The PDK used here is IHP SG13G2 with a modified .lib file: the timing, capacitance and power values were changed, while the .lef, .gds and wire RC files are unchanged. All results below are for the modified .lib, and differ from what the original PDK gives.

`config.mk`:
```
export PLATFORM = ihp-sg13g2
export DESIGN_NAME = mod_exp_engine
export DESIGN_NICKNAME = d
export VERILOG_FILES = /design/src/rtl/mod_exp_engine.sv
export SDC_FILE = /design/constraint.sdc
export NUM_CORES = 1
export LEC_CHECK = 0
export ABC_AREA = 1
export BUFFER_PORTS_ARGS = -buffer_cell sg13g2_buf_2
export CELL_PAD_IN_SITES_DETAIL_PLACEMENT = 1
export CELL_PAD_IN_SITES_GLOBAL_PLACEMENT = 2
export CORE_ASPECT_RATIO = 1.25
export CORE_MARGIN = 22
export CORE_UTILIZATION = 39
export DETAILED_ROUTE_END_ITERATION = 10
export HOLD_SLACK_MARGIN = 0.02
export LIB_FILES = /design/modified/sg13g2_stdcell_typ_1p20V_25C.lib
export PLACE_DENSITY = 0.78
export SLEW_MARGIN = 15
export SYNTH_ARGS = -nofsm -noshare
export SYNTH_HDL_FRONTEND = slang
export SYNTH_SLANG_ARGS = --single-unit
export TNS_END_PERCENT = 5
```
`constraint.sdc`:
```
create_clock -name clk -period 7.23 [get_ports clk]
set_input_delay 1.0845 -clock clk [delete_from_list [all_inputs] [get_ports clk]]
set_output_delay 1.0845 -clock clk [all_outputs]
set_load 0.02 [all_outputs]
```
`src/rtl/mod_exp_engine.sv`:
```
// Modular exponentiation engine: left-to-right square-and-multiply over
// all 16 exponent bits, each multiply done as 16-cycle interleaved shift-add.
module mod_exp_engine (
    input  logic        clk,
    input  logic        rst,
    input  logic        start,
    input  logic [15:0] base,
    input  logic [15:0] exp,
    input  logic [15:0] mod,
    output logic [15:0] result,
    output logic        done,
    output logic        busy,
    output logic        err,
    output logic [19:0] cycles
);

    typedef enum logic [2:0] {IDLE, RED, SQR, MUL, FIN} state_t;

    state_t      state, state_nx;
    logic [15:0] b_q, e_q, n_q, x_q, r_q, acc_q;
    logic [15:0] op_a, op_b, acc_nx;
    logic [16:0] n_w, dbl, dbl_r, sum, sum_r;
    logic [3:0]  k_q, i_q;
    logic [19:0] cnt_q;
    logic        op_last;

    assign busy    = (state == RED) || (state == SQR) || (state == MUL);
    assign done    = (state == FIN);
    assign op_last = (k_q == 4'd0);

    // RED multiplies by 1 so a base >= n is folded into range first
    always_comb begin
        op_a = 16'd1;
        op_b = b_q;
        unique case (state)
            SQR: begin
                op_a = r_q;
                op_b = r_q;
            end
            MUL: begin
                op_a = r_q;
                op_b = x_q;
            end
            default: ;
        endcase
    end

    always_comb begin
        n_w    = {1'b0, n_q};
        dbl    = {acc_q, 1'b0};
        dbl_r  = (dbl >= n_w) ? dbl - n_w : dbl;
        sum    = op_b[k_q] ? dbl_r + {1'b0, op_a} : dbl_r;
        sum_r  = (sum >= n_w) ? sum - n_w : sum;
        acc_nx = sum_r[15:0];
    end

    always_comb begin
        state_nx = state;
        unique case (state)
            IDLE: if (start) state_nx = (mod < 16'd2) ? FIN : RED;
            RED:  if (op_last) state_nx = SQR;
            SQR: begin
                if (op_last) begin
                    if (e_q[i_q])            state_nx = MUL;
                    else if (i_q == 4'd0)    state_nx = FIN;
                end
            end
            MUL: if (op_last) state_nx = (i_q == 4'd0) ? FIN : SQR;
            FIN:  state_nx = IDLE;
            default: state_nx = IDLE;
        endcase
    end

    always_ff @(posedge clk or posedge rst) begin
        if (rst) state <= IDLE;
        else     state <= state_nx;
    end

    always_ff @(posedge clk or posedge rst) begin
        if (rst) begin
            b_q    <= '0;
            e_q    <= '0;
            n_q    <= '0;
            x_q    <= '0;
            r_q    <= '0;
            acc_q  <= '0;
            k_q    <= '0;
            i_q    <= '0;
            cnt_q  <= '0;
            result <= '0;
            err    <= 1'b0;
            cycles <= '0;
        end else begin
            if (state == IDLE && start) begin
                b_q   <= base;
                e_q   <= exp;
                n_q   <= mod;
                acc_q <= '0;
                k_q   <= 4'd15;
                cnt_q <= '0;
                if (mod < 16'd2) begin
                    result <= '0;
                    err    <= 1'b1;
                    cycles <= '0;
                end else begin
                    err <= 1'b0;
                end
            end
            if (busy) begin
                cnt_q <= cnt_q + 20'd1;
                k_q   <= k_q - 4'd1;
                acc_q <= op_last ? 16'd0 : acc_nx;
                if (op_last) begin
                    unique case (state)
                        RED: begin
                            x_q <= acc_nx;
                            r_q <= 16'd1;
                            i_q <= 4'd15;
                        end
                        SQR: begin
                            r_q <= acc_nx;
                            if (!e_q[i_q] && i_q != 4'd0) i_q <= i_q - 4'd1;
                        end
                        MUL: begin
                            r_q <= acc_nx;
                            if (i_q != 4'd0) i_q <= i_q - 4'd1;
                        end
                        default: ;
                    endcase
                end
                if (state_nx == FIN) begin
                    result <= acc_nx;
                    cycles <= cnt_q + 20'd1;
                end
            end
        end
    end

endmodule

```
`ihp-sg13g2_excerpts/config.mk`:
```
# Some lines of ihp-sg13g2/config.mk
# A value set with ?= is a default, which the design's own settings replace.
export DONT_USE_CELLS += \
sg13g2_lgcp_1 \
sg13g2_sighold \
sg13g2_slgcp_1 \
sg13g2_dfrbp_2
export IO_PLACER_V ?= Metal2
export IO_PLACER_H ?= Metal3
export CORE_MARGIN ?= 17.5
export PLACE_DENSITY ?= 0.65
export MIN_ROUTING_LAYER    ?= Metal2
export MAX_ROUTING_LAYER    ?= Metal5
```
`ihp-sg13g2_excerpts/tech.lef`:
```
# Some lines of ihp-sg13g2/lef/sg13g2_tech.lef
LAYER Metal2
  TYPE ROUTING ;
  DIRECTION VERTICAL ;
  PITCH 0.48 ;
  WIDTH 0.20 ;
END Metal2
LAYER Metal3
  TYPE ROUTING ;
  DIRECTION HORIZONTAL ;
  PITCH 0.42 ;
  WIDTH 0.20 ;
END Metal3
LAYER Metal4
  TYPE ROUTING ;
  DIRECTION VERTICAL ;
  PITCH 0.48 ;
  WIDTH 0.20 ;
END Metal4
LAYER Metal5
  TYPE ROUTING ;
  DIRECTION HORIZONTAL ;
  PITCH 0.42 ;
  WIDTH 0.20 ;
END Metal5
# Some lines of ihp-sg13g2/lef/sg13g2_stdcell.lef
SITE CoreSite
  CLASS CORE ;
  SIZE 0.48 BY 3.78 ;
END CoreSite
```
`ihp-sg13g2_excerpts/setRC.tcl`:
```
# Some lines of ihp-sg13g2/setRC.tcl
# kohm/um and pF/um, for estimates until the routed wires are extracted.
set_layer_rc -layer Metal2 -resistance 2.53519E-03 -capacitance 1.69121E-04
set_layer_rc -layer Metal3 -resistance 1.54329E-03 -capacitance 1.82832E-04
set_layer_rc -layer Metal4 -resistance 6.31424E-04 -capacitance 1.66454E-04
set_layer_rc -layer Metal5 -resistance 6.84051E-04 -capacitance 8.57431E-05
set_wire_rc -signal -resistance 2.07259E-03 -capacitance 1.73072E-04
set_wire_rc -clock -resistance 2.48603E-03 -capacitance 1.44812E-04
```
`ihp-sg13g2_excerpts/modified/cells.lib`:
```
/* modified .lib (not the original values) */
/* Excerpt of the modified library that the flow read. Cells: for some kinds of gate, the type with
   the most total area after synthesis of the first run. Some cells of the worst setup path after
   layout of the first run are included. Some of that path's arcs have their delay table, with only
   the index points near the path's slews and loads. Where several tables fit an arc's edges, the
   slowest sets its delay; tables that set no delay on this path are left out. The other tables are
   samples, cut to their first index points. Everything else is left out. */
/* /design/modified/sg13g2_stdcell_typ_1p20V_25C.lib (modified) */
library (sg13g2_stdcell_typ_1p20V_25C) {
  delay_model : table_lookup;
  capacitive_load_unit (1,pf);
  leakage_power_unit : "1pW";
  time_unit : "1ns";
  voltage_unit : "1V";
  nom_voltage : 1.2;
  power_lut_template (POWER_7x7ds1) {
    variable_1 : input_transition_time;
    variable_2 : total_output_net_capacitance;
  }
  lu_table_template (TIMING_DELAY_7x7ds1) {
    variable_1 : input_net_transition;
    variable_2 : total_output_net_capacitance;
  }
  power_lut_template (passive_POWER_7x1ds1) {
    variable_1 : input_transition_time;
  }
  cell (sg13g2_a21oi_1) {
    area : 9.072;
    cell_leakage_power : 139.662;
    pin (Y) {
      direction : "output";
      function : "!((A1*A2)+B1)";
    }
    pin (A1) {
      direction : "input";
      capacitance : 0.00259197;
      rise_capacitance : 0.00256789;
      fall_capacitance : 0.00261605;
    }
    pin (A2) {
      direction : "input";
      capacitance : 0.00262256;
      rise_capacitance : 0.00266241;
      fall_capacitance : 0.00258272;
    }
    pin (B1) {
      direction : "input";
      capacitance : 0.00247533;
      rise_capacitance : 0.00253597;
      fall_capacitance : 0.0024147;
    }
  }
  cell (sg13g2_a21oi_2) {
    area : 14.5152;
    pin (Y) {
      direction : "output";
      function : "!((A1*A2)+B1)";
      timing () {
        related_pin : "A1";
        timing_sense : negative_unate;
        timing_type : combinational;
        cell_rise (TIMING_DELAY_7x7ds1) {
          index_1 ("0.0186, 0.0966, 0.174");
          index_2 ("0.001, 0.0468");
          values ( \
            "0.0508001, 0.212439", \
            "0.0800845, 0.250963", \
            "0.0954851, 0.283245" \
          );
        }
      }
    }
    pin (A1) {
      direction : "input";
      capacitance : 0.00499921;
      rise_capacitance : 0.00495197;
      fall_capacitance : 0.00504645;
    }
    pin (A2) {
      direction : "input";
      capacitance : 0.00522904;
      rise_capacitance : 0.00530737;
      fall_capacitance : 0.00515071;
    }
    pin (B1) {
      direction : "input";
      capacitance : 0.00485049;
      rise_capacitance : 0.00497222;
      fall_capacitance : 0.00472876;
    }
  }
  cell (sg13g2_and2_1) {
    area : 9.072;
    cell_leakage_power : 177.517;
    pin (X) {
      direction : "output";
      function : "(A*B)";
      timing () {
        related_pin : "A";
        timing_sense : positive_unate;
        timing_type : combinational;
        cell_rise (TIMING_DELAY_7x7ds1) {
          index_1 ("0.0186, 0.0966");
          index_2 ("0.001, 0.0234, 0.039");
          values ( \
            "0.0987833, 0.201272, 0.26639", \
            "0.146746, 0.250685, 0.315689" \
          );
        }
      }
    }
    pin (A) {
      direction : "input";
      capacitance : 0.00239001;
      rise_capacitance : 0.00239171;
      fall_capacitance : 0.0023883;
    }
    pin (B) {
      direction : "input";
      capacitance : 0.00238395;
      rise_capacitance : 0.00243413;
      fall_capacitance : 0.00233378;
    }
  }
  cell (sg13g2_buf_1) {
    area : 7.2576;
    pin (X) {
      direction : "output";
      function : "A";
      timing () {
        related_pin : "A";
        timing_sense : positive_unate;
        timing_type : combinational;
        cell_rise (TIMING_DELAY_7x7ds1) {
          index_1 ("0.0186, 0.0966, 0.174, 0.3294, 0.6408");
          index_2 ("0.0234, 0.039, 0.0648");
          values ( \
            "0.119928, 0.165247, 0.240052", \
            "0.155197, 0.20059, 0.275278", \
            "0.17761, 0.222917, 0.29773", \
            "0.210812, 0.256033, 0.330509", \
            "0.258968, 0.303802, 0.378182" \
          );
        }
      }
    }
    pin (A) {
      direction : "input";
      capacitance : 0.00276134;
      rise_capacitance : 0.00279713;
      fall_capacitance : 0.00272554;
    }
  }
  cell (sg13g2_buf_4) {
    area : 14.5152;
    cell_leakage_power : 269.883;
    pin (X) {
      direction : "output";
      function : "A";
    }
    pin (A) {
      direction : "input";
      capacitance : 0.00451662;
      rise_capacitance : 0.00470822;
      fall_capacitance : 0.00432503;
    }
  }
  cell (sg13g2_dfrbpq_1) {
    area : 48.9888;
    cell_leakage_power : 627.935;
    pin (Q) {
      direction : "output";
      function : "IQ";
      timing () {
        related_pin : "CLK";
        timing_sense : non_unate;
        timing_type : rising_edge;
        cell_rise (TIMING_DELAY_7x7ds1) {
          index_1 ("0.0186, 0.0966, 0.174");
          index_2 ("0.0234, 0.039, 0.0648");
          values ( \
            "0.23928, 0.286062, 0.363681", \
            "0.280478, 0.327385, 0.404618", \
            "0.30807, 0.354965, 0.432186" \
          );
        }
      }
    }
    pin (CLK) {
      direction : "input";
      capacitance : 0.00335131;
      rise_capacitance : 0.00359291;
      fall_capacitance : 0.00306944;
      internal_power () {
        rise_power (passive_POWER_7x1ds1) {
          index_1 ("0.0186, 0.0966");
          values ( \
            "0.00662808, 0.0063963" \
          );
        }
      }
    }
    pin (D) {
      direction : "input";
      capacitance : 0.00171774;
      rise_capacitance : 0.00170553;
      fall_capacitance : 0.00172996;
    }
    pin (RESET_B) {
      direction : "input";
      capacitance : 0.00615486;
      rise_capacitance : 0.00616687;
      fall_capacitance : 0.00614484;
    }
    ff (IQ,IQN) {
      clear : "RESET_B'";
      clocked_on : "CLK";
      next_state : "D";
    }
  }
  cell (sg13g2_inv_1) {
    area : 5.4432;
    cell_leakage_power : 49.1425;
    pin (Y) {
      direction : "output";
      function : "!(A)";
      timing () {
        related_pin : "A";
        timing_sense : negative_unate;
        timing_type : combinational;
        cell_fall (TIMING_DELAY_7x7ds1) {
          index_1 ("0.0966, 0.174");
          index_2 ("0.001, 0.0234");
          values ( \
            "0.0531768, 0.157919", \
            "0.0675451, 0.203539" \
          );
        }
      }
    }
    pin (A) {
      direction : "input";
      capacitance : 0.00275275;
      rise_capacitance : 0.00280243;
      fall_capacitance : 0.00270308;
    }
  }
  cell (sg13g2_mux2_1) {
    area : 18.144;
    cell_leakage_power : 157.657;
    pin (X) {
      direction : "output";
      function : "(!S*A0)+(S*A1)";
      timing () {
        related_pin : "A0";
        timing_sense : positive_unate;
        timing_type : combinational;
        cell_rise (TIMING_DELAY_7x7ds1) {
          index_1 ("0.0186, 0.0966, 0.174");
          index_2 ("0.001, 0.0234, 0.039");
          values ( \
            "0.108867, 0.206182, 0.267351", \
            "0.157805, 0.255578, 0.31688", \
            "0.191107, 0.290111, 0.35161" \
          );
        }
      }
    }
    pin (A0) {
      direction : "input";
      capacitance : 0.00275274;
      rise_capacitance : 0.00279478;
      fall_capacitance : 0.0027107;
    }
    pin (A1) {
      direction : "input";
      capacitance : 0.00285576;
      rise_capacitance : 0.00289763;
      fall_capacitance : 0.0028139;
    }
    pin (S) {
      direction : "input";
      capacitance : 0.00499981;
      rise_capacitance : 0.00504562;
      fall_capacitance : 0.00495399;
    }
  }
  cell (sg13g2_nand2_1) {
    area : 7.2576;
    cell_leakage_power : 56.8719;
    pin (Y) {
      direction : "output";
      function : "!(A*B)";
      timing () {
        related_pin : "A";
        timing_sense : negative_unate;
        timing_type : combinational;
        cell_fall (TIMING_DELAY_7x7ds1) {
          index_1 ("0.0186, 0.0966, 0.174");
          index_2 ("0.001, 0.0234, 0.039");
          values ( \
            "0.0437165, 0.180006, 0.27243", \
            "0.0767502, 0.240119, 0.333757", \
            "0.0953704, 0.291737, 0.391775" \
          );
        }
      }
      internal_power () {
        related_pin : "B";
        rise_power (POWER_7x7ds1) {
          index_1 ("0.0186, 0.0966");
          index_2 ("0.001, 0.0234, 0.039");
          values ( \
            "0.00147698, 0.00158869, 0.00157", \
            "0.00136147, 0.00148561, 0.00148955" \
          );
        }
      }
    }
    pin (A) {
      direction : "input";
      capacitance : 0.00337654;
      rise_capacitance : 0.00342534;
      fall_capacitance : 0.00332774;
    }
    pin (B) {
      direction : "input";
      capacitance : 0.0034844;
      rise_capacitance : 0.00362236;
      fall_capacitance : 0.00334643;
    }
  }
  cell (sg13g2_nor2_1) {
    area : 7.2576;
    cell_leakage_power : 72.1434;
    pin (Y) {
      direction : "output";
      function : "!(A+B)";
      internal_power () {
        related_pin : "B";
        rise_power (POWER_7x7ds1) {
          index_1 ("0.0186, 0.0966, 0.174");
          index_2 ("0.001, 0.0234");
          values ( \
            "0.0019538, 0.00231924", \
            "0.00188083, 0.00209769", \
            "0.00201561, 0.00207834" \
          );
        }
      }
    }
    pin (A) {
      direction : "input";
      capacitance : 0.00264539;
      rise_capacitance : 0.0026206;
      fall_capacitance : 0.00267019;
    }
    pin (B) {
      direction : "input";
      capacitance : 0.00253958;
      rise_capacitance : 0.00260371;
      fall_capacitance : 0.00247545;
    }
  }
  cell (sg13g2_nor2_2) {
    area : 10.8864;
    pin (Y) {
      direction : "output";
      function : "!(A+B)";
      timing () {
        related_pin : "A";
        timing_sense : negative_unate;
        timing_type : combinational;
        cell_fall (TIMING_DELAY_7x7ds1) {
          index_1 ("0.0966, 0.174, 0.3294");
          index_2 ("0.001, 0.0234, 0.039");
          values ( \
            "0.0723571, 0.13611, 0.168261", \
            "0.0933716, 0.177286, 0.217683", \
            "0.121574, 0.237596, 0.291169" \
          );
        }
      }
    }
    pin (A) {
      direction : "input";
      capacitance : 0.00504889;
      rise_capacitance : 0.00500911;
      fall_capacitance : 0.00508866;
    }
    pin (B) {
      direction : "input";
      capacitance : 0.00487576;
      rise_capacitance : 0.00500347;
      fall_capacitance : 0.00474803;
    }
  }
  cell (sg13g2_o21ai_1) {
    area : 9.072;
    cell_leakage_power : 155.767;
    pin (Y) {
      direction : "output";
      function : "!((A1+A2)*B1)";
      timing () {
        related_pin : "A1";
        timing_sense : negative_unate;
        timing_type : combinational;
        cell_rise (TIMING_DELAY_7x7ds1) {
          index_1 ("0.0186, 0.0966, 0.174");
          index_2 ("0.001, 0.0234");
          values ( \
            "0.108283, 0.362276", \
            "0.154464, 0.414772", \
            "0.184492, 0.459699" \
          );
        }
      }
    }
    pin (A1) {
      direction : "input";
      capacitance : 0.00276467;
      rise_capacitance : 0.00284063;
      fall_capacitance : 0.00268871;
    }
    pin (A2) {
      direction : "input";
      capacitance : 0.00273929;
      rise_capacitance : 0.00289258;
      fall_capacitance : 0.002586;
    }
    pin (B1) {
      direction : "input";
      capacitance : 0.0026319;
      rise_capacitance : 0.00270569;
      fall_capacitance : 0.0025581;
    }
  }
  cell (sg13g2_or2_1) {
    area : 9.072;
    cell_leakage_power : 93.0649;
    pin (X) {
      direction : "output";
      function : "(A+B)";
      timing () {
        related_pin : "B";
        timing_sense : positive_unate;
        timing_type : combinational;
        cell_rise (TIMING_DELAY_7x7ds1) {
          index_1 ("0.0186, 0.0966, 0.174, 0.3294");
          index_2 ("0.001, 0.0234");
          values ( \
            "0.0574098, 0.129598", \
            "0.0950011, 0.167956", \
            "0.118572, 0.192454", \
            "0.151164, 0.228863" \
          );
        }
      }
    }
    pin (A) {
      direction : "input";
      capacitance : 0.00244406;
      rise_capacitance : 0.00243471;
      fall_capacitance : 0.00245341;
    }
    pin (B) {
      direction : "input";
      capacitance : 0.00227415;
      rise_capacitance : 0.00232547;
      fall_capacitance : 0.00222282;
    }
  }
  cell (sg13g2_xnor2_1) {
    area : 14.5152;
    cell_leakage_power : 185.029;
    pin (Y) {
      direction : "output";
      function : "!(A^B)";
      timing () {
        related_pin : "B";
        timing_sense : positive_unate;
        timing_type : combinational;
        when : "A";
        cell_rise (TIMING_DELAY_7x7ds1) {
          index_1 ("0.0966, 0.174, 0.3294");
          index_2 ("0.001, 0.0234");
          values ( \
            "0.12742, 0.214201", \
            "0.154532, 0.242448", \
            "0.192828, 0.283915" \
          );
        }
      }
    }
    pin (A) {
      direction : "input";
      capacitance : 0.00624019;
      rise_capacitance : 0.00627703;
      fall_capacitance : 0.00620335;
    }
    pin (B) {
      direction : "input";
      capacitance : 0.00564802;
      rise_capacitance : 0.00567167;
      fall_capacitance : 0.00562438;
    }
  }
}
```
(results with the modified .lib)
# [Word level (Yosys, flattened, before mapping)]
# Cells that the tools add are included.
[word_totals] output_inout_bits=39 elab_cells=85 regBits=164 input_bits=51
[classes] eq_ne=7 reduce_logical=16 order_cmp=5 mux=38 n_addsub=6
[op_table] cell="16-bit two-way mux" count=9
[op_table] cell="20-bit two-way mux" count=6
[op_table] cell="16-bit case mux with 2 select lines" count=2
[op_table] cell="17-bit by 16-bit greater-or-equal comparator with 1-bit output" count=2
[op_table] cell="17-bit two-way mux" count=2
[op_table] cell="3-bit two-way mux" count=8
[op_table] cell="20-bit by 1-bit adder with 20-bit output (second input constant)" count=1
[op_table] cell="17-bit by 16-bit adder with 17-bit output" count=1
[op_table] cell="17-bit by 16-bit subtractor with 17-bit output" count=1
[op_table] cell="16-bit by 2-bit less-than comparator with 1-bit output (second input constant)" count=1
[op_table] cell="4-bit two-way mux" count=4
[op_table] cell="16-bit subtractor" count=1
[op_table] cell="3-bit case mux with 4 select lines" count=1
[op_table] cell="4-bit case mux with 3 select lines" count=1
[op_table] cell="4-bit by 5-bit less-than comparator with 1-bit output (second input constant)" count=2
[op_table] cell="1-bit binary-select mux with 4-bit select" count=2
[op_table] cell="4-bit logical NOT" count=2
[op_table] cell="4-bit by 1-bit subtractor with 4-bit output (second input constant)" count=2
[op_table] cell="3-bit by 2-bit equality test with 1-bit output (second input constant)" count=2
[op_table] cell="3-bit equality test (second input constant)" count=2
[op_table] cell="3-bit AND reduction" count=2
[op_table] cell="5-bit AND reduction" count=1
[op_table] cell="2-bit by 1-bit != test with 1-bit output (second input constant)" count=2
[op_table] cell="2-bit nonzero test" count=2
[op_table] cell="other kinds (9)" count=13

# [Depth between registers and ports, before layout]
# Gate-level depths: netlist of the first run.
[depth] word_depth=9 mapped_depth=42 depth_no_buf=40

# [Least setup slack after synthesis of the first run]
# No wires, ideal clock.
[synth_path] kind="register to register" startpoint="reg acc_q[6]" endpoint="reg acc_q[12]" arrival_ns=4.282 path_buffers=4 required_ns=7.093 setup_slack_ns=2.811 period_less_slack_ns=4.419 path_stages_with_launch=40 setup_time_ns=0.137 cell_sequence="dfrbpq_1 -> xnor2_1 -> inv_2 -> nor2_2 -> inv_1 -> nor2_2 -> a21oi_2 -> inv_2 -> a21oi_2 -> or2_1 -> a21oi_2 -> nor2_2 -> buf_4 -> inv_4 -> nand3b_1 -> o21ai_1 -> inv_2 -> nand2_1 -> [... 4 more ...] -> a21oi_2 -> or2_1 -> a21oi_2 -> nand2_1 -> a21oi_2 -> nand2_2 -> a21oi_2 -> nand2_1 -> a21oi_2 -> a21oi_2 -> nor2b_2 -> a21oi_2 -> buf_8 -> buf_16 -> or2_1 -> buf_4 -> nand3_1 -> nand2_2"
[synth_between] elab_chain_len=8 word_cells_on_any_way=10 cone_classes="add/sub: 3; order compare: 2; mux: 5"
[synth_rtl] item="start, declared" line="20" text="logic [15:0] b_q, e_q, n_q, x_q, r_q, acc_q;"
[synth_rtl] item="start signal, assigned" line="112" text="acc_q <= op_last ? 16'd0 : acc_nx;"
[synth_rtl] item="17-bit by 16-bit subtractor with 17-bit output / 17-bit by 16-bit greater-or-equal comparator with 1-bit output (equally long branches)" line="51" text="dbl_r = (dbl >= n_w) ? dbl - n_w : dbl;"
[synth_rtl] item="17-bit two-way mux *" line="51"
[synth_rtl] item="17-bit by 16-bit adder with 17-bit output" line="52" text="sum = op_b[k_q] ? dbl_r + {1'b0, op_a} : dbl_r;"
[synth_rtl] item="17-bit two-way mux *" line="52"
[synth_rtl] item="16-bit subtractor / 17-bit by 16-bit greater-or-equal comparator with 1-bit output (equally long branches)" line="53" text="sum_r = (sum >= n_w) ? sum - n_w : sum;"
[synth_rtl] item="16-bit two-way mux *" line="53"
[synth_rtl] item="16-bit two-way mux *" line="112"
[synth_rtl] item="16-bit two-way mux *" line="109" text="if (busy) begin"
# Every way passes the cells marked *; elsewhere a longest branch is shown, timed or not.
# A chain may end at the register's enable or synchronous reset.

# [Worst setup path after layout of the first run]
[layout_path] startpoint="reg n_q[4]" endpoint="reg x_q[0]"
[layout_between] elab_chain_len=6 word_cells_on_any_way=8 cone_classes="add/sub: 3; order compare: 2; mux: 3"
[layout_rtl] item="start, declared" line="20"
[layout_rtl] item="start signal, assigned" line="97" text="n_q <= mod;"
[layout_rtl] item="17-bit by 16-bit subtractor with 17-bit output / 17-bit by 16-bit greater-or-equal comparator with 1-bit output (equally long branches)" line="51"
[layout_rtl] item="17-bit two-way mux" line="51"
[layout_rtl] item="17-bit by 16-bit adder with 17-bit output" line="52"
[layout_rtl] item="17-bit two-way mux" line="52"
[layout_rtl] item="17-bit by 16-bit greater-or-equal comparator with 1-bit output / 16-bit subtractor (equally long branches)" line="53"
[layout_rtl] item="16-bit two-way mux *" line="53"
[layout_rtl] item="end signal, assigned" line="116" text="x_q <= acc_nx;"
[layout_rtl] item="end, declared" line="20"
# Marks and branches as above.

# [The excerpt's cells in the synthesized netlist of the first run]
[synth_cell_usage] lib_cell="dfrbpq_1" count=164 area_um2=8034.2
[synth_cell_usage] lib_cell="nor2_1" count=164 area_um2=1190.2
[synth_cell_usage] lib_cell="nand2_1" count=142 area_um2=1030.6
[synth_cell_usage] lib_cell="a21oi_1" count=110 area_um2=997.9
[synth_cell_usage] lib_cell="inv_1" count=176 area_um2=958.0
[synth_cell_usage] lib_cell="a21oi_2" count=48 area_um2=696.7
[synth_cell_usage] lib_cell="xnor2_1" count=47 area_um2=682.2
[synth_cell_usage] lib_cell="mux2_1" count=28 area_um2=508.0
[synth_cell_usage] lib_cell="nor2_2" count=26 area_um2=283.0
[synth_cell_usage] lib_cell="buf_4" count=19 area_um2=275.8
[synth_cell_usage] lib_cell="o21ai_1" count=29 area_um2=263.1
[synth_cell_usage] lib_cell="or2_1" count=23 area_um2=208.7
[synth_cell_usage] lib_cell="buf_1" count=24 area_um2=174.2
[synth_cell_usage] lib_cell="and2_1" count=9 area_um2=81.6
[synth_cell_usage] lib_cell="types not in the excerpt (24)" count=338 area_um2=3632.2
[synth_cell_usage] lib_cell="total" count=1347 area_um2=19016.5

# [Worst setup path after layout of the first run, arc by arc]
# Loads are pin plus wire capacitance. Wire resistance can move a delay away from a plain table lookup.
[layout_launch] kind="register to register" launch_clock_arrival_ns=0.4266
[layout_path_arcs] lib_cell="dfrbpq_1" arc="CLK to Q" edges="rise to rise" wire_delay_in_ns=0.0000 in_slew_ns=0.0290 fanout=6 output_load_pF=0.0368 arc_delay_ns=0.2846 out_arrival_ns=0.7112
[layout_path_arcs] lib_cell="xor2_1" arc="A to X" edges="rise to rise" wire_delay_in_ns=0.0006 in_slew_ns=0.1667 fanout=3 output_load_pF=0.0170 arc_delay_ns=0.2865 out_arrival_ns=0.9982
[layout_path_arcs] lib_cell="nor2_2" arc="A to Y" edges="rise to fall" wire_delay_in_ns=0.0002 in_slew_ns=0.2169 fanout=3 output_load_pF=0.0214 arc_delay_ns=0.1852 out_arrival_ns=1.1837
[layout_path_arcs] lib_cell="a21oi_1" arc="A1 to Y" edges="fall to rise" wire_delay_in_ns=0.0003 in_slew_ns=0.1260 fanout=1 output_load_pF=0.0082 arc_delay_ns=0.1480 out_arrival_ns=1.3319
[layout_path_arcs] lib_cell="inv_1" arc="A to Y" edges="rise to fall" wire_delay_in_ns=0.0001 in_slew_ns=0.1131 fanout=1 output_load_pF=0.0069 arc_delay_ns=0.0854 out_arrival_ns=1.4174
[layout_path_arcs] lib_cell="a21oi_2" arc="A1 to Y" edges="fall to rise" wire_delay_in_ns=0.0001 in_slew_ns=0.0579 fanout=1 output_load_pF=0.0096 arc_delay_ns=0.0966 out_arrival_ns=1.5140
[layout_path_arcs] lib_cell="inv_2" arc="A to Y" edges="rise to fall" wire_delay_in_ns=0.0001 in_slew_ns=0.0798 fanout=1 output_load_pF=0.0068 arc_delay_ns=0.0540 out_arrival_ns=1.5682
[layout_path_arcs] lib_cell="a21oi_2" arc="A1 to Y" edges="fall to rise" wire_delay_in_ns=0.0001 in_slew_ns=0.0354 fanout=1 output_load_pF=0.0065 arc_delay_ns=0.0766 out_arrival_ns=1.6449
[layout_path_arcs] lib_cell="or2_1" arc="B to X" edges="rise to rise" wire_delay_in_ns=0.0001 in_slew_ns=0.0663 fanout=1 output_load_pF=0.0060 arc_delay_ns=0.0967 out_arrival_ns=1.7417
[layout_path_arcs] lib_cell="a21oi_2" arc="A1 to Y" edges="rise to fall" wire_delay_in_ns=0.0001 in_slew_ns=0.0385 fanout=3 output_load_pF=0.0213 arc_delay_ns=0.1045 out_arrival_ns=1.8462
[layout_path_arcs] lib_cell="nor2_2" arc="B to Y" edges="fall to rise" wire_delay_in_ns=0.0006 in_slew_ns=0.0954 fanout=4 output_load_pF=0.0160 arc_delay_ns=0.1566 out_arrival_ns=2.0035
[layout_path_arcs] lib_cell="buf_1" arc="A to X" edges="rise to rise" wire_delay_in_ns=0.0002 in_slew_ns=0.1348 fanout=7 output_load_pF=0.0455 arc_delay_ns=0.2296 out_arrival_ns=2.2333
[layout_path_arcs] lib_cell="[... 14 more ...]"
[layout_path_arcs] lib_cell="xnor2_1" arc="B to Y" edges="rise to rise" wire_delay_in_ns=0.0003 in_slew_ns=0.1426 fanout=1 output_load_pF=0.0057 arc_delay_ns=0.1618 out_arrival_ns=4.3828
[layout_path_arcs] lib_cell="a21oi_2" arc="A1 to Y" edges="rise to fall" wire_delay_in_ns=0.0000 in_slew_ns=0.1182 fanout=2 output_load_pF=0.0198 arc_delay_ns=0.1387 out_arrival_ns=4.5216
[layout_path_arcs] lib_cell="nor2b_2" arc="A to Y" edges="fall to rise" wire_delay_in_ns=0.0002 in_slew_ns=0.1092 fanout=3 output_load_pF=0.0148 arc_delay_ns=0.1473 out_arrival_ns=4.6691
[layout_path_arcs] lib_cell="nor2_2" arc="A to Y" edges="rise to fall" wire_delay_in_ns=0.0002 in_slew_ns=0.1310 fanout=2 output_load_pF=0.0161 arc_delay_ns=0.1308 out_arrival_ns=4.8001
[layout_path_arcs] lib_cell="a21oi_2" arc="A2 to Y" edges="fall to rise" wire_delay_in_ns=0.0002 in_slew_ns=0.0842 fanout=1 output_load_pF=0.0060 arc_delay_ns=0.1062 out_arrival_ns=4.9066
[layout_path_arcs] lib_cell="nor2b_2" arc="A to Y" edges="rise to fall" wire_delay_in_ns=0.0000 in_slew_ns=0.0683 fanout=3 output_load_pF=0.0132 arc_delay_ns=0.0766 out_arrival_ns=4.9832
[layout_path_arcs] lib_cell="a21oi_2" arc="A1 to Y" edges="fall to rise" wire_delay_in_ns=0.0001 in_slew_ns=0.0571 fanout=5 output_load_pF=0.0279 arc_delay_ns=0.1628 out_arrival_ns=5.1462
[layout_path_arcs] lib_cell="buf_1" arc="A to X" edges="rise to rise" wire_delay_in_ns=0.0005 in_slew_ns=0.1693 fanout=8 output_load_pF=0.0577 arc_delay_ns=0.2750 out_arrival_ns=5.4217
[layout_path_arcs] lib_cell="buf_1" arc="A to X" edges="rise to rise" wire_delay_in_ns=0.0014 in_slew_ns=0.2491 fanout=8 output_load_pF=0.0381 arc_delay_ns=0.2359 out_arrival_ns=5.6590
[layout_path_arcs] lib_cell="or2_1" arc="B to X" edges="rise to rise" wire_delay_in_ns=0.0008 in_slew_ns=0.1678 fanout=3 output_load_pF=0.0137 arc_delay_ns=0.1584 out_arrival_ns=5.8182
[layout_path_arcs] lib_cell="nand2_1" arc="A to Y" edges="rise to fall" wire_delay_in_ns=0.0001 in_slew_ns=0.0730 fanout=2 output_load_pF=0.0170 arc_delay_ns=0.1775 out_arrival_ns=5.9959
[layout_path_arcs] lib_cell="a21oi_1" arc="A1 to Y" edges="fall to rise" wire_delay_in_ns=0.0004 in_slew_ns=0.1632 fanout=1 output_load_pF=0.0035 arc_delay_ns=0.1205 out_arrival_ns=6.1168
[layout_capture] arrival_ns=6.1168 required_ns=7.5122 setup_slack_ns=1.3954

(results with the modified .lib)
==> impl_table.tex, run 1 <==
\begin{tabular}{lr}
\hline
Metric & Value \\
\hline
\multicolumn{2}{l}{\textbf{Status}} \\
Result of the run & finished, violations left \\
Failing checks & max-fanout violations \\
\multicolumn{2}{l}{\textbf{Setup path}} \\
Worst setup path endpoint & x\_q[0]\$\_DFFE\_PP0P\_ \\
Crit. path cell count & 37 \\
Largest stage delay on the critical path & 0.29 ns \\
Cell repeated most along the worst path & sg13g2\_a21oi\_2 \\
Crit path buf inv count & 5 \\
Worst R2R End & x\_q[0]\$\_DFFE\_PP0P\_ \\
Reg2Reg Launch Point & n\_q[4]\$\_DFFE\_PP0P\_ \\
Startpoint of the most critical setup path & n\_q[4]\$\_DFFE\_PP0P\_ \\
Data required time at the worst endpoint & roughly 7.5 ns \\
Launching element type of the critical path & register \\
Setup slack of the worst register-to-register path & 1.40 ns \\
CP Max Fanout & 8 \\
Slowest cell on crit path & sg13g2\_xor2\_1 \\
Dominant delay contributor by cell family on the critical path & compound AO/OA/AOI/OAI gates \\
Kind of capture point of the worst setup path & register \\
Worst R2R Path Depth & 37 \\
Worst setup path class & register to register \\
Endpoint arrival time on the critical path & 6.12 ns \\
\multicolumn{2}{l}{\textbf{Die}} \\
Number of well taps & 0 \\
Initial cell density of the core & 39.24\% \\
Die area & roughly 0.070 sq mm \\
Die width & 241.5 microns \\
Die outline height & 290.9 microns \\
I/O pins & 90 \\
Number of core rows & 65 \\
Core outline area & 0.04847 sq mm \\
\multicolumn{2}{l}{\textbf{Power and ir drop}} \\
Relative contribution of sequential cells to total power & 26.7\% \\
Part of the power in the clock network & 30.0\% \\
Switching pwr & between 1 and 1.5 mW \\
Worst vdd ir & just under 5 mV \\
Cell area power density & 160.4 mW/mm\^{}2 \\
Internal Pwr Total & 1.982 mW \\
Leak & 1549 nW \\
Switching power share of the total & 41.71\% \\
Share of total power in combinational logic & 43.3\% \\
\multicolumn{2}{l}{\textbf{CTS}} \\
Source-to-sink clock delay at the later pin of the worst-skew pair & 0.43 ns \\
Cts-stage hold buffer count & 0 \\
Clock-pin slew on the worst setup and hold paths & $\sim$0.030 ns \\
Clock buffer count from CTS & 49 \\
TritonCTS clock tree & done \\
Depth of the CTS H-tree & 5 \\
Post-CTS Setup Repair Bufs & 0 \\
Buffer type at the clock tree root & sg13g2\_buf\_8 \\
Resized Gates After CTS & 0 \\
Clock buffer depth & 3 \\
Total number of clock tree sinks & 164 \\
\multicolumn{2}{l}{\textbf{Synth}} \\
Cell type with the highest aggregate area in the netlist & sg13g2\_dfrbpq\_1 \\
Ranking of synthesized cells by instance count & sg13g2\_inv\_1, sg13g2\_dfrbpq\_1, sg13g2\_nor2\_1 \\
Post-synthesis instance area & 0.01902 sq mm \\
Commonest register cell after synthesis & sg13g2\_dfrbpq\_1 \\
Post-synthesis net count & 1398 \\
Most instantiated library cell after synthesis & sg13g2\_inv\_1 \\
Sequential cell area fraction in the yosys report & a little over two fifths \\
Cells after synthesis & approximately 1300 \\
Yosys warns & 1 \\
Mean instance size in the synthesized netlist & roughly 14 sq um \\
Cell types occupying the most area after synthesis & sg13g2\_dfrbpq\_1, sg13g2\_nor2\_1, sg13g2\_nand2\_1 \\
Area fraction of the dominant cell type after synthesis & 42.25\% \\
Distinct cell type count of the synthesized netlist & 38 \\
Synthesized flop and latch total & 164 \\
\multicolumn{2}{l}{\textbf{Timing}} \\
Slew headroom & 77.91\% \\
Worst-case setup margin in the final layout & 1.395 ns \\
Setup skew after layout & 0.008213 ns \\
Max Freq & 171.4 MHz \\
Final cycle utilization of the critical path & 80.70\% \\
Accumulated negative setup slack & 0 ns \\
Number of failing setup endpoints in the final timing report & 0 \\
Number of hold violations in the final report & 0 \\
Transition at the pin with the smallest max-transition slack & about 0.55 ns \\
Unrepaired setup endpoints after global routing & false \\
Final slew viol count & 0 \\
Minimum period implied by the final worst setup slack & between 5 and 6 ns \\
Pins over their fanout limit & 1 \\
\multicolumn{2}{l}{\textbf{Layout}} \\
Non-filler cells in the finished layout & roughly 1500 \\
Fin nets & around 1600 \\
Final core occ & between 40\% and 50\% \\
Ratio of cells with drive above 1 in the final layout & 19.09\% \\
Area growth from synthesis to layout & 11.56\% \\
Diodes inserted & 0 \\
\multicolumn{2}{l}{\textbf{Global route}} \\
Wire length of the first global-routing pass & about 67000 microns \\
Largest net degree at the start of global routing & 17 \\
Number of global-route vias before repair & 9724 \\
Total track usage & under 10\% \\
GRT Residual Overflow & 0 \\
Antenna violations before repair & 0 \\
\multicolumn{2}{l}{\textbf{Route}} \\
Antenna-violating nets left & 0 \\
Number of detailed-routing iterations run before antenna repair & 5 \\
Vias after detailed routing & 9016 \\
Drt total wl & 43290 microns \\
Violation count after the first detailed-route iteration & 358 \\
Detailed-route wire length per cell & 28.69 microns \\
DRC viols & 0 \\
Via density per instance & 5.975 \\
\multicolumn{2}{l}{\textbf{Placed design}} \\
Count of placed standard cells including taps & $\sim$1500 \\
Number of buffers added on ports & 89 \\
Dpl hpwl & 35410 microns \\
Setup WS pre-CTS & 1.432 ns \\
RD Place Congestion & between 0.5 and 0.6 \\
\multicolumn{2}{l}{\textbf{Flow run}} \\
Max capacitance violation total & 0 \\
\multicolumn{2}{l}{\textbf{Hold path}} \\
Type of the worst min-delay path & register to register \\
Worst Min Path Start & cycles[0]\$\_DFF\_PP0\_ \\
\hline
\end{tabular}
-- logic make-up (layout without fill, tap and decap cells) --
logic type      Yosys count  count (layout)  synth area share [%]
xor+xnor                 74              74                 5.648
simple gates            560             560                 24.95
mux                      28              28                 2.672
compound gates          252             252                 14.14
flops                   164             164                 42.25
buf+inv                 269             431                 10.34
-- power by group through the flow --
stage	registers [mW]	logic (mW)	clock network, mW
final	0.910	1.47	1.02
after detailed placement	0.917	1.46	0
after global placement	0.917	1.45	0
after CTS	0.912	1.48	1.03
after global routing	0.922	1.66	1.07
after floorplan	0.893	1.25	0
-- layer usage --
layer / GRT usage [%] / wire [microns] / vias to the layer above
Metal1: - / - / 4742
Metal2: 21.32 / 24330 / 4166
Metal3: 12.32 / 18110 / 106
Metal4: 0.1979 / 834 / 2
Metal5: 0 / 16 / -
-- worst min-delay path by stage --
stage                                endpoint  depth (start not counted)
after CTS                 cycles[0]$_DFF_PP0_                          1
after global placement    cycles[0]$_DFF_PP0_                          1
after floorplan           e_q[12]$_DFFE_PP0P_                          2
final                     cycles[0]$_DFF_PP0_                          1
after global routing      cycles[0]$_DFF_PP0_                          1
after detailed placement  cycles[0]$_DFF_PP0_                          1
-- registers in the layout, indices dropped and copies added (netlist names) --
name and count:
err 1, acc_q 16, state 3, b_q 16, i_q 4, result 16
cnt_q 20, n_q 16, cycles 20, e_q 16, r_q 16, k_q 4
x_q 16
-- placed cells by master (no fill, tap or decap), types with 12 or more instances in the layout --
cell type	instances
sg13g2_nor2_2	26
sg13g2_nand3_1	51
sg13g2_nand2_2	26
sg13g2_nor2b_2	12
sg13g2_xnor2_1	47
sg13g2_a21oi_1	110
sg13g2_or2_1	23
sg13g2_o21ai_1	29
sg13g2_a21oi_2	48
sg13g2_nand2_1	142
sg13g2_buf_8	33
sg13g2_inv_1	176
sg13g2_buf_1	85
sg13g2_nand2b_1	18
sg13g2_buf_2	93
sg13g2_buf_16	16
sg13g2_nor2_1	164
sg13g2_nor3_1	14
sg13g2_inv_2	19
sg13g2_xor2_1	27
sg13g2_mux2_1	28
sg13g2_a22oi_1	55
sg13g2_dfrbpq_1	164
sg13g2_nor2b_1	55
-- final cells by class --
| class | instances | area [sq um] |
|---|---|---|
| clock buffer | 53 | 1540 |
| fill | 3486 | 27250 |
| inverter | 204 | 1201 |
| multi-input combinational | 914 | 9018 |
| sequential | 164 | 8034 |
| timing repair buffer | 174 | 1424 |
-- stage by stage --
stage	hold WS, ns	power (mW)	instance area (sq um)
2_1_floorplan	0.3091	2.141	19020
3_3_place_gp	0.3425	2.362	19680
3_5_place_dp	0.3404	2.381	19680
4_1_cts	0.3520	3.424	21220
5_1_grt	0.3538	3.651	21220
6_report	0.3541	3.403	21220
Power figures use the tool's default switching activity.
==> inputs of run 2 (changes only) <==
CORE_UTILIZATION = 35   (was 39)
PLACE_DENSITY = 0.73   (was 0.78)
clock period = 5.3 ns   (was 7.23 ns; I/O delays follow)
(results with the modified .lib)
==> run 2 against run 1 <==
Effect of this change: the flow still finishes with violations (max-fanout violations); combinational power grew 69%; clock-buffer cell count did not move; hold slack got worse by 0.0086 ns; register-to-register slack worse by 1.2 ns; final area is 5.4% higher; first-iteration DRC count is 8.4% lower; utilization decreased by 2.0 points; via count rose by 3.0%; routed wire length grew 2.8%; critical path depth is 1 higher; cell count grew 7.2%; clock skew about the same; highest routed layer is now Metal4.
==> impl_table.tex, run 2 (synthesis gave the netlist of run 1 again) <==
\begin{tabular}{lr}
\hline
Metric & Value \\
\hline
\multicolumn{2}{l}{\textbf{Status}} \\
Result of the run & finished, violations left \\
Failing checks & max-fanout violations \\
\multicolumn{2}{l}{\textbf{CTS}} \\
Source-to-sink clock delay at the later pin of the worst-skew pair & 0.43 ns \\
Depth of the CTS H-tree & 5 \\
Clock-pin slew on the worst setup and hold paths & about 0.03 ns \\
Buffer type at the clock tree root & sg13g2\_buf\_8 \\
TritonCTS clock tree & done \\
Total number of clock tree sinks & $\sim$160 \\
Cts-stage hold buffer count & 0 \\
Clock buffer depth & 3 \\
Clock buffer count from CTS & 49 \\
\multicolumn{2}{l}{\textbf{Flow run}} \\
Max capacitance violation total & 0 \\
\multicolumn{2}{l}{\textbf{Route}} \\
Number of detailed-routing iterations run before antenna repair & 4 \\
Violation count after the first detailed-route iteration & 328 \\
Via density per instance & 5.737 \\
Vias after detailed routing & 9282 \\
Antenna-violating nets left & 0 \\
DRC viols & 0 \\
Routed wl Metal3 & 19400 microns \\
Drt total wl & 44490 microns \\
Top layer reached by signal wires & Metal4 \\
Metal4 wirelength from detailed routing & 453 microns \\
Detailed-route wire length per cell & $\sim$27 microns \\
Metal2 wire length & 24630 microns \\
\multicolumn{2}{l}{\textbf{Setup path}} \\
Dominant delay contributor by cell family on the critical path & compound AO/OA/AOI/OAI gates \\
Worst setup path class & register to register \\
Crit path buf inv count & 8 \\
Startpoint of the most critical setup path & acc\_q[6]\$\_DFFE\_PP0P\_ \\
Slowest cell on crit path & sg13g2\_dfrbpq\_2 \\
Data required time at the worst endpoint & 5.59 ns \\
Largest stage delay on the critical path & 0.23 ns \\
CP Max Fanout & 8 \\
Reg2Reg Launch Point & acc\_q[6]\$\_DFFE\_PP0P\_ \\
Kind of capture point of the worst setup path & register \\
Launching element type of the critical path & register \\
Cell repeated most along the worst path & sg13g2\_a21oi\_2 \\
Endpoint arrival time on the critical path & 5.35 ns \\
\multicolumn{2}{l}{\textbf{Placed design}} \\
Number of buffers added on ports & 89 \\
Dpl hpwl & roughly 36000 microns \\
RD Place Congestion & 0.5114 \\
Count of placed standard cells including taps & 1518 \\
Setup WS pre-CTS & 0.07081 ns \\
\multicolumn{2}{l}{\textbf{Global route}} \\
Antenna violations before repair & 0 \\
Total track usage & between 7 and 8\% \\
Largest net degree at the start of global routing & 17 \\
Number of global-route vias before repair & 9916 \\
Wire length of the first global-routing pass & a little under 70000 microns \\
GRT Residual Overflow & 0 \\
\multicolumn{2}{l}{\textbf{Timing}} \\
Max Freq & 197.6 MHz \\
Number of failing setup endpoints in the final timing report & 0 \\
Transition at the pin with the smallest max-transition slack & 0.6086 ns \\
Setup skew after layout & around 0.0082 ns \\
Accumulated negative setup slack & 0 ns \\
Final cycle utilization of the critical path & 95.49\% \\
Unrepaired setup endpoints after global routing & true \\
Minimum period implied by the final worst setup slack & 5.061 ns \\
Worst-case setup margin in the final layout & approximately 0.24 ns \\
Number of hold violations in the final report & 0 \\
Slew headroom & 75.73\% \\
Final slew viol count & 0 \\
Pins over their fanout limit & 1 \\
\multicolumn{2}{l}{\textbf{Die}} \\
Die width & 252.5 microns \\
Number of well taps & 0 \\
Die outline height & 304.6 microns \\
Die area & 0.07692 sq mm \\
Initial cell density of the core & 35.52\% \\
Core outline area & 0.05355 sq mm \\
Number of core rows & 68 \\
I/O pins & 90 \\
\multicolumn{2}{l}{\textbf{Power and ir drop}} \\
Cell area power density & 229.3 mW/mm\^{}2 \\
Worst vdd ir & 7.540 mV \\
Total design power & 5.129 mW \\
Leak & roughly 1800 nW \\
\multicolumn{2}{l}{\textbf{Layout}} \\
Final core occ & 41.77\% \\
Commonest cells after routing, fill and taps aside & sg13g2\_buf\_1, sg13g2\_inv\_1, sg13g2\_dfrbpq\_1, sg13g2\_nor2\_1, sg13g2\_nand2\_1 \\
Fill cell count & between 3000 and 4000 \\
Regs by FF count & cnt\_q: 20 flops, cycles: 20 flops \\
Fin nets & 1667 \\
Diodes inserted & 0 \\
Ratio of cells with drive above 1 in the final layout & a little under a quarter \\
Most frequent standard cell in the layout excluding fill and tap cells & sg13g2\_buf\_1 \\
Non-filler cells in the finished layout & 1618 \\
Area growth from synthesis to layout & 17.60\% \\
\multicolumn{2}{l}{\textbf{Hold path}} \\
Type of the worst min-delay path & register to register \\
Worst Min Path Start & e\_q[15]\$\_DFFE\_PP0P\_ \\
\hline
\end{tabular}
run 2: cell count changes in the layout (fill, tap and decap cells not counted), moves of 9 or more:
cell and delta:
sg13g2_inv_1 -10, sg13g2_a21oi_2 +14, sg13g2_nand2_1 -9, sg13g2_a21oi_1 -14, sg13g2_nand2_2 +9, sg13g2_nor2_2 +16
sg13g2_nor2_1 -16, sg13g2_buf_2 +12, sg13g2_buf_1 +89, sg13g2_inv_2 +10
run 2: power breakdown:
group          internal (mW)  switching (mW)  total, mW
registers               1.14           0.103       1.24
clock network          0.905           0.490       1.40
logic                  0.953            1.54       2.49
run 2: final timing paths:
check / end / slack, ns / cells past startpoint
max in group asynchronous: result[8]$_DFF_PP0_ / 3.36 / 6
min: e_q[15]$_DFFE_PP0P_ / 0.35 / 2
min reg2reg: e_q[15]$_DFFE_PP0P_ / 0.35 / 2
max reg2reg: result[2]$_DFF_PP0_ / 0.24 / 38
max: result[2]$_DFF_PP0_ / 0.24 / 38
min in group asynchronous: cycles[16]$_DFF_PP0_ / 0.68 / 2
run 2: timing repair:
item | CTS | global route
gates resized for setup | 0 | 68
endpoints found under the setup margin | 0 | 64
setup buffers | 0 | 47
run 2: layer usage:
metal | track usage [%] | vias to the layer above
Metal1 | - | 4962
Metal2 | 19.27 | 4228
Metal5 | 0 | -
Metal3 | 11.89 | 92
Metal4 | 0 | 0
run 2: worst reg2reg max path: cells and delay by family, from the launching register on:
kind	cells	stage delay, ns
XOR/XNOR	4	0.68
buffers and inverters	8	0.79
flip-flops	1	0.23
AO/OA/AOI/OAI	14	1.71
AND/OR/NAND/NOR	12	1.50
run 2: layout make-up:
| cell class | count | area [sq um] | share of cell area (%) |
|---|---|---|---|
| multi-input cells | 914 | 9217 | 41.21 |
| inverters | 204 | 1219 | 5.451 |
| repair buffers | 283 | 2341 | 10.46 |
| clock buffers | 53 | 1540 | 6.887 |
| flip-flops and latches | 164 | 8049 | 35.99 |
run 2: per-stage QoR:
step           area (sq um)  hold slack (ns)
2_1_floorplan         19020           0.3091
3_3_place_gp          20210           0.3370
3_5_place_dp          20210           0.3370
4_1_cts               21750           0.3450
5_1_grt               22370           0.3644
6_report              22370           0.3455
